### src/rtl/shift_seq_ctrl.sv
// Multi-cycle shift/rotate sequencer: accepts one command in IDLE, shifts the
// accumulator one bit per clock, then pulses done with the registered result.
module shift_seq_ctrl #(
  parameter int WIDTH = 32
) (
  input  logic             clock,
  input  logic             clear,
  input  logic             start,
  input  logic [2:0]       op,
  input  logic [WIDTH-1:0] data_in,
  input  logic [31:0]      shift_amount,
  output logic             busy,
  output logic             done,
  output logic             illegal_op,
  output logic [WIDTH-1:0] result
);

  typedef enum logic [1:0] {
    S_IDLE  = 2'd0,
    S_SHIFT = 2'd1,
    S_DONE  = 2'd2
  } state_t;

  localparam logic [2:0] OP_SHL  = 3'd0;
  localparam logic [2:0] OP_SHR  = 3'd1;
  localparam logic [2:0] OP_SHRA = 3'd2;
  localparam logic [2:0] OP_ROL  = 3'd3;
  localparam logic [2:0] OP_ROR  = 3'd4;

  state_t           state_q, state_d;
  logic [WIDTH-1:0] acc_q, acc_d;
  logic [WIDTH-1:0] result_q, result_d;
  logic [4:0]       cnt_q, cnt_d;
  logic [2:0]       op_q, op_d;
  logic             ill_q, ill_d;
  logic [WIDTH-1:0] step;

  // One-bit move of the accumulator for the latched operation.
  always_comb begin
    step = acc_q;
    case (op_q)
      OP_SHL:  step = {acc_q[WIDTH-2:0], 1'b0};
      OP_SHR:  step = {1'b0, acc_q[WIDTH-1:1]};
      OP_SHRA: step = {acc_q[WIDTH-1], acc_q[WIDTH-1:1]};
      OP_ROL:  step = {acc_q[WIDTH-2:0], acc_q[WIDTH-1]};
      OP_ROR:  step = {acc_q[0], acc_q[WIDTH-1:1]};
      default: step = acc_q;
    endcase
  end

  always_comb begin
    state_d  = state_q;
    acc_d    = acc_q;
    cnt_d    = cnt_q;
    op_d     = op_q;
    ill_d    = ill_q;
    result_d = result_q;
    case (state_q)
      S_IDLE: begin
        if (start) begin
          op_d  = op;
          ill_d = 1'b0;
          acc_d = data_in;
          cnt_d = 5'd0;
          case (op)
            OP_SHL, OP_SHR, OP_SHRA: begin
              // Distances of 32 or more collapse straight to the fill value.
              if (|shift_amount[31:5])
                acc_d = (op == OP_SHRA) ? {WIDTH{data_in[WIDTH-1]}} : '0;
              else
                cnt_d = shift_amount[4:0];
            end
            OP_ROL, OP_ROR: cnt_d = shift_amount[4:0];
            default:        ill_d = 1'b1;
          endcase
          if (cnt_d == 5'd0) begin
            state_d  = S_DONE;
            result_d = acc_d;
          end else begin
            state_d = S_SHIFT;
          end
        end
      end
      S_SHIFT: begin
        acc_d = step;
        cnt_d = cnt_q - 5'd1;
        if (cnt_q == 5'd1) begin
          state_d  = S_DONE;
          result_d = step;
        end
      end
      S_DONE:  state_d = S_IDLE;
      default: state_d = S_IDLE;
    endcase
  end

  always_ff @(posedge clock) begin
    if (clear) begin
      state_q  <= S_IDLE;
      acc_q    <= '0;
      cnt_q    <= 5'd0;
      op_q     <= 3'd0;
      ill_q    <= 1'b0;
      result_q <= '0;
    end else begin
      state_q  <= state_d;
      acc_q    <= acc_d;
      cnt_q    <= cnt_d;
      op_q     <= op_d;
      ill_q    <= ill_d;
      result_q <= result_d;
    end
  end

  assign busy       = (state_q != S_IDLE);
  assign done       = (state_q == S_DONE);
  assign illegal_op = (state_q == S_DONE) && ill_q;
  assign result     = result_q;

endmodule

### config.mk
export PLATFORM = asap7
export DESIGN_NAME = shift_seq_ctrl
export DESIGN_NICKNAME = d
export VERILOG_FILES = /design/src/rtl/shift_seq_ctrl.sv
export SDC_FILE = /design/constraint.sdc
export NUM_CORES = 1
export LEC_CHECK = 0
export BUFFER_PORTS_ARGS = -buffer_cell BUFx2_ASAP7_75t_R
export CAP_MARGIN = 15
export CORE_MARGIN = 1
export CORE_UTILIZATION = 45
export CORNER = BC
export DETAILED_ROUTE_END_ITERATION = 10
export PLACE_DENSITY = 0.66
export REMOVE_ABC_BUFFERS = 1
export SYNTH_ARGS = -nofsm -noshare
export SYNTH_HDL_FRONTEND = slang
export SYNTH_SLANG_ARGS = --single-unit
### constraint.sdc
# times in ps, capacitances in fF
create_clock -name clock -period 270 [get_ports clock]
set_input_delay 0 -clock clock [delete_from_list [all_inputs] [get_ports clock]]
set_output_delay 0 -clock clock [all_outputs]
set_load 0.5 [all_outputs]
==> flow_summary.json, run 1 <==
{
  "rows": 41,
  "grt_usage_pct": 9.678,
  "gr-total-overflow": 0,
  "hold_viol": 0,
  "cpPeakStageDelay_ps": 56,
  "tns_ps": 0,
  "ys_ff_latch": 75,
  "cts.sinks": 75,
  "die-width_um": 13.38,
  "m4_length_um": 166,
  "slowest_stage": "AND3x2",
  "initial_core_util_pct": 46.46,
  "cts_root_buffer": "BUFx4",
  "vias": 5402,
  "syn2layout_area_growth_pct": 27.35,
  "r2r_setup_slack_ps": 33,
  "avgSynthCellArea_um2": 0.1230,
  "holdWs_ps": 2.174,
  "diodes": 0,
  "outcome": "complete, no violations",
  "die_h_um": 13.38,
  "clock_path_buffers": 2,
  "crit_family": "simple AND/OR/NAND/NOR gates",
  "slew_headroom_pct": 62.47,
  "core_um2": 125.5,
  "cap_violations": 0,
  "drc": 0,
  "setup_viol": 0,
  "dp_hpwl_um": 918.5,
  "crit_path_end_kind": "flip-flop",
  "antenna_left": 0,
  "finClkSkew_ps": 2.945,
  "ys_top_cells_by_count": "AO32x1, DFFHQNx1, AO21x1",
  "crit_required_ps": 309,
  "r2r-end": "result[17]",
  "cts_buffers": 9,
  "clkSlewWorstSetupHoldPaths_ps": 17,
  "dieArea_um2": 179.1,
  "timing.rr.start": "state_q[0]",
  "rr_worst_depth": 5,
  "dr.pass1.iters": 5,
  "preCtsSetupSlack_ps": 34.83,
  "start_kind": "flip-flop",
  "synth_most_common_cell": "AO32x1",
  "p_leak_nw": 42.67,
  "yosys-top-cells-area": "DFFHQNx1, AO32x1, AO21x1",
  "clkLatencyLatePin_ps": 47,
  "drive_above_1_share_pct": 38.90,
  "synthesis.area_um2": 58.32,
  "arrival_ps": 276,
  "route.layer.m2.wl_um": 514,
  "routed_via_density": 7.350,
  "grt_first_pass_wirelength_mm": 2.267,
  "hp-start": "data_in[31]",
  "critPathBufInv": 1,
  "fin_ws_ps": 32.84,
  "cts_tree": "built",
  "grt_pass1_vias": 4984,
  "min_delay_worst_endpoint": "acc_q[31]",
  "total_power_w": 0.001329,
  "drt-total-wl_mm": 1.419,
  "path_max_fanout": 32,
  "grt_start_max_net_pins": 33,
  "drv_slew": 0,
  "n_fill_cell": 724,
  "synth_flop_cell": "DFFHQNx1",
  "rsz0062_at_grt": "false",
  "htreeDepth": 3,
  "synthDistinctLibCells": 26,
  "synthCells": 474,
  "gp_congestion": 0.5514,
  "port_buffers": 104,
  "num_io_pins": 105,
  "worstMarginPinSlew_ps": 120.1,
  "cp_cell_sequence": "INVx1 -> OA21x2 -> AND2x2 -> AND3x2 -> AO32x1",
  "drt_iter0_markers": 160,
  "max-vdd-ir-drop_uv": 4543,
  "wire_per_inst_um": 1.931,
  "pwr_density_cell_mw_per_mm2": 17900,
  "ys_seq_area_share_pct": 37.50,
  "synthArstFlopShare_pct": 0,
  "final.min_clock_period_ps": 237.2,
  "wl_m3_um": 684,
  "synth_top_area_cell": "DFFHQNx1",
  "critical_path_class": "reg2reg",
  "fin_nets": 719,
  "whs_path_depth": 5,
  "fmax_mhz": 4217,
  "min_path_type": "in2reg",
  "finalCritPeriodShare_pct": 87.84,
  "synth_top_area_share_pct": 37.50,
  "synth_warnings": 1
}
==> worst register-to-register path: stages (launching register included) <==
cell and delay [ps]:
DFFHQNx1 50, INVx1 26, OA21x2 36, AND2x2 26, AND3x2 56, AO32x1 36
==> registers in the layout, summed over array words and instances (netlist names) <==
name and count:
state_q 2, ill_q 1, op_q 3, result 32, acc_q 32, cnt_q 5
==> layout make-up <==
class | count | area [µm²] | area share (%)
inverter | 51 | 2.231 | 3.004
timing repair buffer | 206 | 15.18 | 20.44
clock buffer | 15 | 1.808 | 2.434
multi-input combinational | 306 | 30.79 | 41.46
sequential | 75 | 21.87 | 29.45
tap | 82 | 2.391 | 3.219
==> kinds of logic after synthesis <==
logic type / synth area share, %
buffers and inverters: 9.700
XOR/XNOR: 0.5500
AND/OR/NAND/NOR: 16.77
flip-flops: 37.50
AO/OA/AOI/OAI: 35.48
==> report_power, final <==
group | switching (W) | leakage (nW) | internal (W)
clock | 0.000140 | 1.45 | 0.000160
sequential | 0.0000431 | 12.2 | 0.000500
combinational | 0.000233 | 29.0 | 0.000253
total | 0.000416 | 42.7 | 0.000913
==> metal layers <==
layer / track usage [%] / part of all wire (%) / vias to the layer above
M1: - / - / 2118
M2: 20.75 / 36 / 2860
M3: 19.39 / 48 / 366
M4: 3.678 / 12 / 58
M5: 3.517 / 3.8 / 0
M6: 0 / 0 / 0
M7: 0 / 0 / -
==> worst max-delay path by stage <==
stage                     startpoint    endpoint  slack [ps]  cells after the start
after floorplan              op_q[0]    acc_q[0]          23                      6
after global placement    state_q[0]  result[19]          38                      5
after detailed placement  state_q[0]  result[19]          35                      5
after CTS                 state_q[0]  result[22]          37                      5
after global routing      state_q[0]   result[7]          28                      5
final                     state_q[0]  result[17]          33                      5
==> repair_timing <==
| action | 4_1_cts | 5_1_grt |
|---|---|---|
| hold endpoints to repair | 73 | 1 |
| hold buffers | 90 | 1 |
| gates resized for setup | 0 | 0 |
| setup buffers | 0 | 0 |
==> cells in the final DEF (no fill, tap or decap), types with 3 or more instances in the layout <==
cell type	instances
BUFx4	9
DFFHQNx1	75
AO221x1	3
BUFx2	196
OR4x1	6
AO32x1	91
OR5x1	3
AND4x1	5
OA21x2	9
AND2x2	9
INVx1	51
AND3x1	6
BUFx3	11
OAI21x1	4
BUFx4f	3
NAND2x1	40
OR3x1	4
NOR2x1	32
OA211x2	9
AOI21x1	3
AO21x1	74
==> metrics by stage <==
step | instance area, µm² | std cells | util (%)
3_5_place_dp | 65.83 | 629 | 52.44
6_report | 74.27 | 735 | 59.16
4_1_cts | 74.20 | 734 | 59.11
3_3_place_gp | 65.83 | 629 | 52.44
2_1_floorplan | 54.89 | 432 | -
5_1_grt | 74.27 | 735 | 59.16
Power figures use the tool's default switching activity.
==> inputs of run 2 (changes only) <==
- CTS_BUF_LIST: unset -> BUFx8_ASAP7_75t_R
==> run 2 against run 1 <==
Net effect: maximum frequency increased by 0.53%; total power increased by 2.7%; clock power increased by 16%; sequential power about the same; first-iteration DRC count decreased by 32%; flip-flop and latch count unchanged; sequential share of layout area increased by 1.0 points; non-clock buffer count decreased by 40; cell area decreased by 3.3%; highest routed layer unchanged.
==> flow_summary.json, run 2 (synthesized netlist as in run 1, its figures left out) <==
{
  "outcome": "complete, no violations",
  "start_kind": "flip-flop",
  "vias": 5236,
  "drc": 0,
  "grt_first_pass_wirelength_mm": 2.217,
  "antenna_left": 0,
  "drt_iter0_markers": 109,
  "cts_buffers": 9,
  "ctsResizeCount": 0,
  "htreeDepth": 3,
  "final_cell_mix": "BUFx2, AO32x1, DFFHQNx1",
  "initial_core_util_pct": 46.46,
  "critPathBufInv": 1,
  "worstMarginPinSlew_ps": 115.9,
  "layout_commonest_cell": "BUFx2",
  "crit_required_ps": 302,
  "cp_cell_sequence": "INVx1 -> OA21x2 -> AND2x2 -> AND3x2 -> AO32x1",
  "cts_root_buffer": "BUFx8",
  "slowest_stage": "AND3x2",
  "min_path_type": "in2reg",
  "pwr_density_cell_mw_per_mm2": 19020,
  "clock_path_buffers": 2,
  "power.share.sequential_pct": 39.9,
  "clkSlewWorstSetupHoldPaths_ps": 12,
  "internal-power_w": 0.0009473,
  "tns_ps": 0,
  "finalCritPeriodShare_pct": 87.37,
  "drt-total-wl_mm": 1.390,
  "drive_above_1_share_pct": 34.75,
  "core_um2": 125.5,
  "fin_nets": 679,
  "finalNonFillerCells": 695,
  "p_leak_nw": 41.33,
  "cts_setup_buffers": 0,
  "gr-total-overflow": 0,
  "path_max_fanout": 32,
  "setup_viol": 0,
  "dp_hpwl_um": 918.5,
  "die-width_um": 13.38,
  "grt_usage_pct": 9.486,
  "drv_slew": 0,
  "port_buffers": 104,
  "rsz0062_at_grt": "false",
  "rows": 41,
  "wl_m3_um": 665,
  "wire_per_inst_um": 2.000,
  "cts.sinks": 75,
  "crit_path_end_kind": "flip-flop",
  "cap_violations": 0,
  "cpPeakStageDelay_ps": 56,
  "arrival_ps": 268,
  "clkLatencyLatePin_ps": 40,
  "place_inst": 629,
  "dr.pass1.iters": 5,
  "max-vdd-ir-drop_uv": 4964,
  "gp_congestion": 0.5514,
  "dr.max_layer_used": "M5",
  "fmax_mhz": 4239,
  "hold_viol": 0,
  "critical_path_class": "reg2reg",
  "dieArea_um2": 179.1,
  "cts_tree": "built",
  "routed_via_density": 7.534,
  "p_sw_w": 0.0004182,
  "grt_pass1_vias": 4848,
  "final.min_clock_period_ps": 235.9,
  "n_fill_cell": 705,
  "syn2layout_area_growth_pct": 23.12,
  "route.layer.m2.wl_um": 502,
  "p_clk_share_pct": 25.6,
  "grt_start_max_net_pins": 33,
  "slew_headroom_pct": 63.79,
  "cts_hold_buf": 51,
  "crit_family": "simple AND/OR/NAND/NOR gates",
  "num_io_pins": 105,
  "m4_length_um": 173,
  "die_h_um": 13.38,
  "finClkSkew_ps": 1.994,
  "diodes": 0,
  "p_comb_share_pct": 34.5,
  "sw_frac_of_total_pct": 30.63
}
## run 2: cell types whose count changed in the layout (fill, tap and decap cells not counted), sizes merged
cell,previous run,this run
INV,51,54
BUF,221,178
## run 2: final timing paths
kind                                    to         from  depth (start not counted)  slack, ps
worst max-delay path            result[17]   state_q[0]                          5         34
worst min register to register  result[16]   result[16]                          2         43
worst max register to register  result[17]   state_q[0]                          5         34
worst min-delay path             acc_q[24]  data_in[24]                          4          2
## run 2: routing by layer
layer / up-vias / global-route usage (%)
M1: 2038 / -
M2: 2729 / 20.44
M3: 412 / 18.86
M4: 57 / 3.879
M5: 0 / 3.237
M6: 0 / 0
M7: - / 0
## run 2: through the flow
step / hold slack, ps / instance area [µm²] / total power, W / setup WS [ps] / util (%)
after global routing: 1.370 / 71.81 / 0.001405 / 28.77 / 57.20
after global placement: 27.13 / 65.83 / 0.001006 / 37.65 / 52.44
after detailed placement: 27.05 / 65.83 / 0.001009 / 34.83 / 52.44
after floorplan: 6.659 / 54.89 / 0.0009001 / 22.90 / -
final: 2.147 / 71.81 / 0.001366 / 34.09 / 57.20
after CTS: 1.661 / 71.81 / 0.001368 / 38.05 / 57.20
## run 2: tightest hold or removal path, stage by stage
cell and delay [ps]:
BUFx2 10, BUFx2 12, AO21x1 15, AO32x1 17
## run 2: layout make-up
type,instances,area [µm²],area share [%]
Clock buffer,12,2.100,2.924
Clock inverter,3,0.1604,0.2234
Inverter,51,2.231,3.107
Multi-Input combinational cell,306,30.79,42.88
Sequential cell,75,21.87,30.46
Tap cell,82,2.391,3.330
Timing Repair Buffer,166,12.26,17.08
## run 2: power by group through the flow
stage	logic (W)	registers, W	clock network [W]
final	0.000471	0.000545	0.000349
after global routing	0.000493	0.000548	0.000365
after CTS	0.000471	0.000545	0.000352
after detailed placement	0.000452	0.000557	0
after global placement	0.000449	0.000557	0
after floorplan	0.000345	0.000555	0
==> inputs of run 3 (changes only) <==
- clock period: 270 -> 250 ps (I/O delays scaled with it)
==> run 3 against run 2 <==
Net effect: non-clock buffer count rose by 4; final cell count is 0.72% higher; total power up 9.9%; die area unchanged; first-iteration DRC count is 50% higher; clock-buffer cell count stayed put; routed wire length increased by 4.2%; largest power group unchanged; sequential power increased by 7.5%; critical path type unchanged; worst setup slack got worse by 19 ps; highest routed layer unchanged.
==> flow_summary.json, run 3 (synthesized netlist as in run 1, its figures left out) <==
{
  "ctsResizeCount": 0,
  "critPathBufInv": 2,
  "cts_setup_buffers": 0,
  "die-width_um": 13.38,
  "final_cell_mix": "BUFx2, AO32x1, DFFHQNx1",
  "drive_above_1_share_pct": 35.44,
  "max-vdd-ir-drop_uv": 5943,
  "drt-total-wl_mm": 1.449,
  "port_buffers": 104,
  "core_um2": 125.5,
  "cap_violations": 0,
  "crit_family": "flip-flops",
  "grt_first_pass_wirelength_mm": 2.367,
  "tns_ps": 0,
  "layout_commonest_cell": "BUFx2",
  "worstMarginPinSlew_ps": 96.60,
  "cp_cell_sequence": "XNOR2x2 -> NAND2x1 -> AND2x2 -> BUFx3 -> AO21x1 -> NAND2x1 -> AO32x1 -> BUFx2",
  "grt_pass1_vias": 5126,
  "gp_congestion": 0.5428,
  "clock_path_buffers": 2,
  "p_leak_nw": 41.98,
  "dr.pass1.iters": 4,
  "rsz0062_at_grt": "false",
  "fmax_mhz": 4259,
  "grt_use_m3_pct": 20.32,
  "grt_start_max_net_pins": 33,
  "cts_root_buffer": "BUFx8",
  "hold_viol": 0,
  "drc": 0,
  "crit_cells": 8,
  "finalNonFillerCells": 700,
  "rows": 41,
  "cts_hold_buf": 52,
  "outcome": "complete, no violations",
  "path_max_fanout": 24,
  "critical_path_class": "reg2reg",
  "cts_buffers": 9,
  "n_fill_cell": 693,
  "grt_usage_pct": 10.08,
  "cpPeakStageDelay_ps": 52,
  "syn2layout_area_growth_pct": 24.20,
  "fin_nets": 683,
  "pwr_density_cell_mw_per_mm2": 20720,
  "crit_required_ps": 287,
  "initial_core_util_pct": 46.46,
  "arrival_ps": 271,
  "drt_iter0_markers": 163,
  "gr-total-overflow": 0,
  "start_kind": "flip-flop",
  "cts.sinks": 75,
  "finClkSkew_ps": 2.595,
  "diodes": 0,
  "rr_worst_depth": 8,
  "slew_headroom_pct": 69.81,
  "dieArea_um2": 179.1,
  "finalCritPeriodShare_pct": 93.91,
  "htreeDepth": 3,
  "placed_cell_area_um2": 66.27,
  "wire_per_inst_um": 2.070,
  "whs_path_depth": 4,
  "critPathMostFrequentCell": "NAND2x1",
  "antenna_left": 0,
  "drv_slew": 0,
  "dp_hpwl_um": 952.1,
  "crit_path_end_kind": "flip-flop",
  "min_path_type": "in2reg",
  "vias": 5306,
  "setup_viol": 0,
  "slowest_stage": "DFFHQNx1",
  "routed_via_density": 7.580,
  "place_inst": 632,
  "busiest_layer": "M2",
  "final.min_clock_period_ps": 234.8,
  "design_area_um2": 72.43,
  "cts_tree": "built",
  "use_m2_pct": 21.93,
  "clkLatencyLatePin_ps": 41,
  "clkSlewWorstSetupHoldPaths_ps": 13,
  "num_io_pins": 105,
  "use_m4_pct": 3.589,
  "die_h_um": 13.38
}
==> run 3: path summary, 6_finish.rpt <==
kind / startpoint / endpoint / slack, ps
max: op_q[1] / acc_q[3] / 15
min: data_in[26] / result[26] / 2
max reg2reg: op_q[1] / acc_q[3] / 15
min reg2reg: result[17] / result[17] / 44
==> run 3: metrics by stage <==
step                      util [%]  setup WS (ps)  total power (W)  hold WS [ps]
after global placement       52.79          24.11         0.001093         27.18
after floorplan                  -          2.899        0.0009721         6.659
after CTS                    57.70          19.29         0.001502         1.386
after detailed placement     52.79          22.93         0.001098         27.04
final                        57.70          15.21         0.001501         1.669
after global routing         57.70          8.401         0.001544         1.259
==> run 3: where the power goes <==
part           internal, W  switching (W)
Clock             0.000223       0.000172
Sequential        0.000542      0.0000442
Combinational     0.000267       0.000254
==> run 3: tightest hold or removal path, cell delays in order <==
cell	delay [ps]
BUFx2	10
BUFx2	12
AO21x1	15
AO32x1	17
==> run 3: metal layers <==
layer / vias up / routed length [µm]
M1: 2047 / -
M2: 2838 / 539
M3: 362 / 693
M4: 59 / 160
M5: 0 / 55
M6: 0 / 0
M7: - / 0
==> run 3: final cells by class <==
cell class | instances | area, µm² | area share, %
clock buffers | 12 | 2.100 | 2.899
clock inverters | 4 | 0.2770 | 0.3824
inverters | 51 | 2.231 | 3.080
multi-input cells | 306 | 30.79 | 42.51
flip-flops and latches | 75 | 21.87 | 30.19
well taps | 82 | 2.391 | 3.301
repair buffers | 170 | 12.77 | 17.63
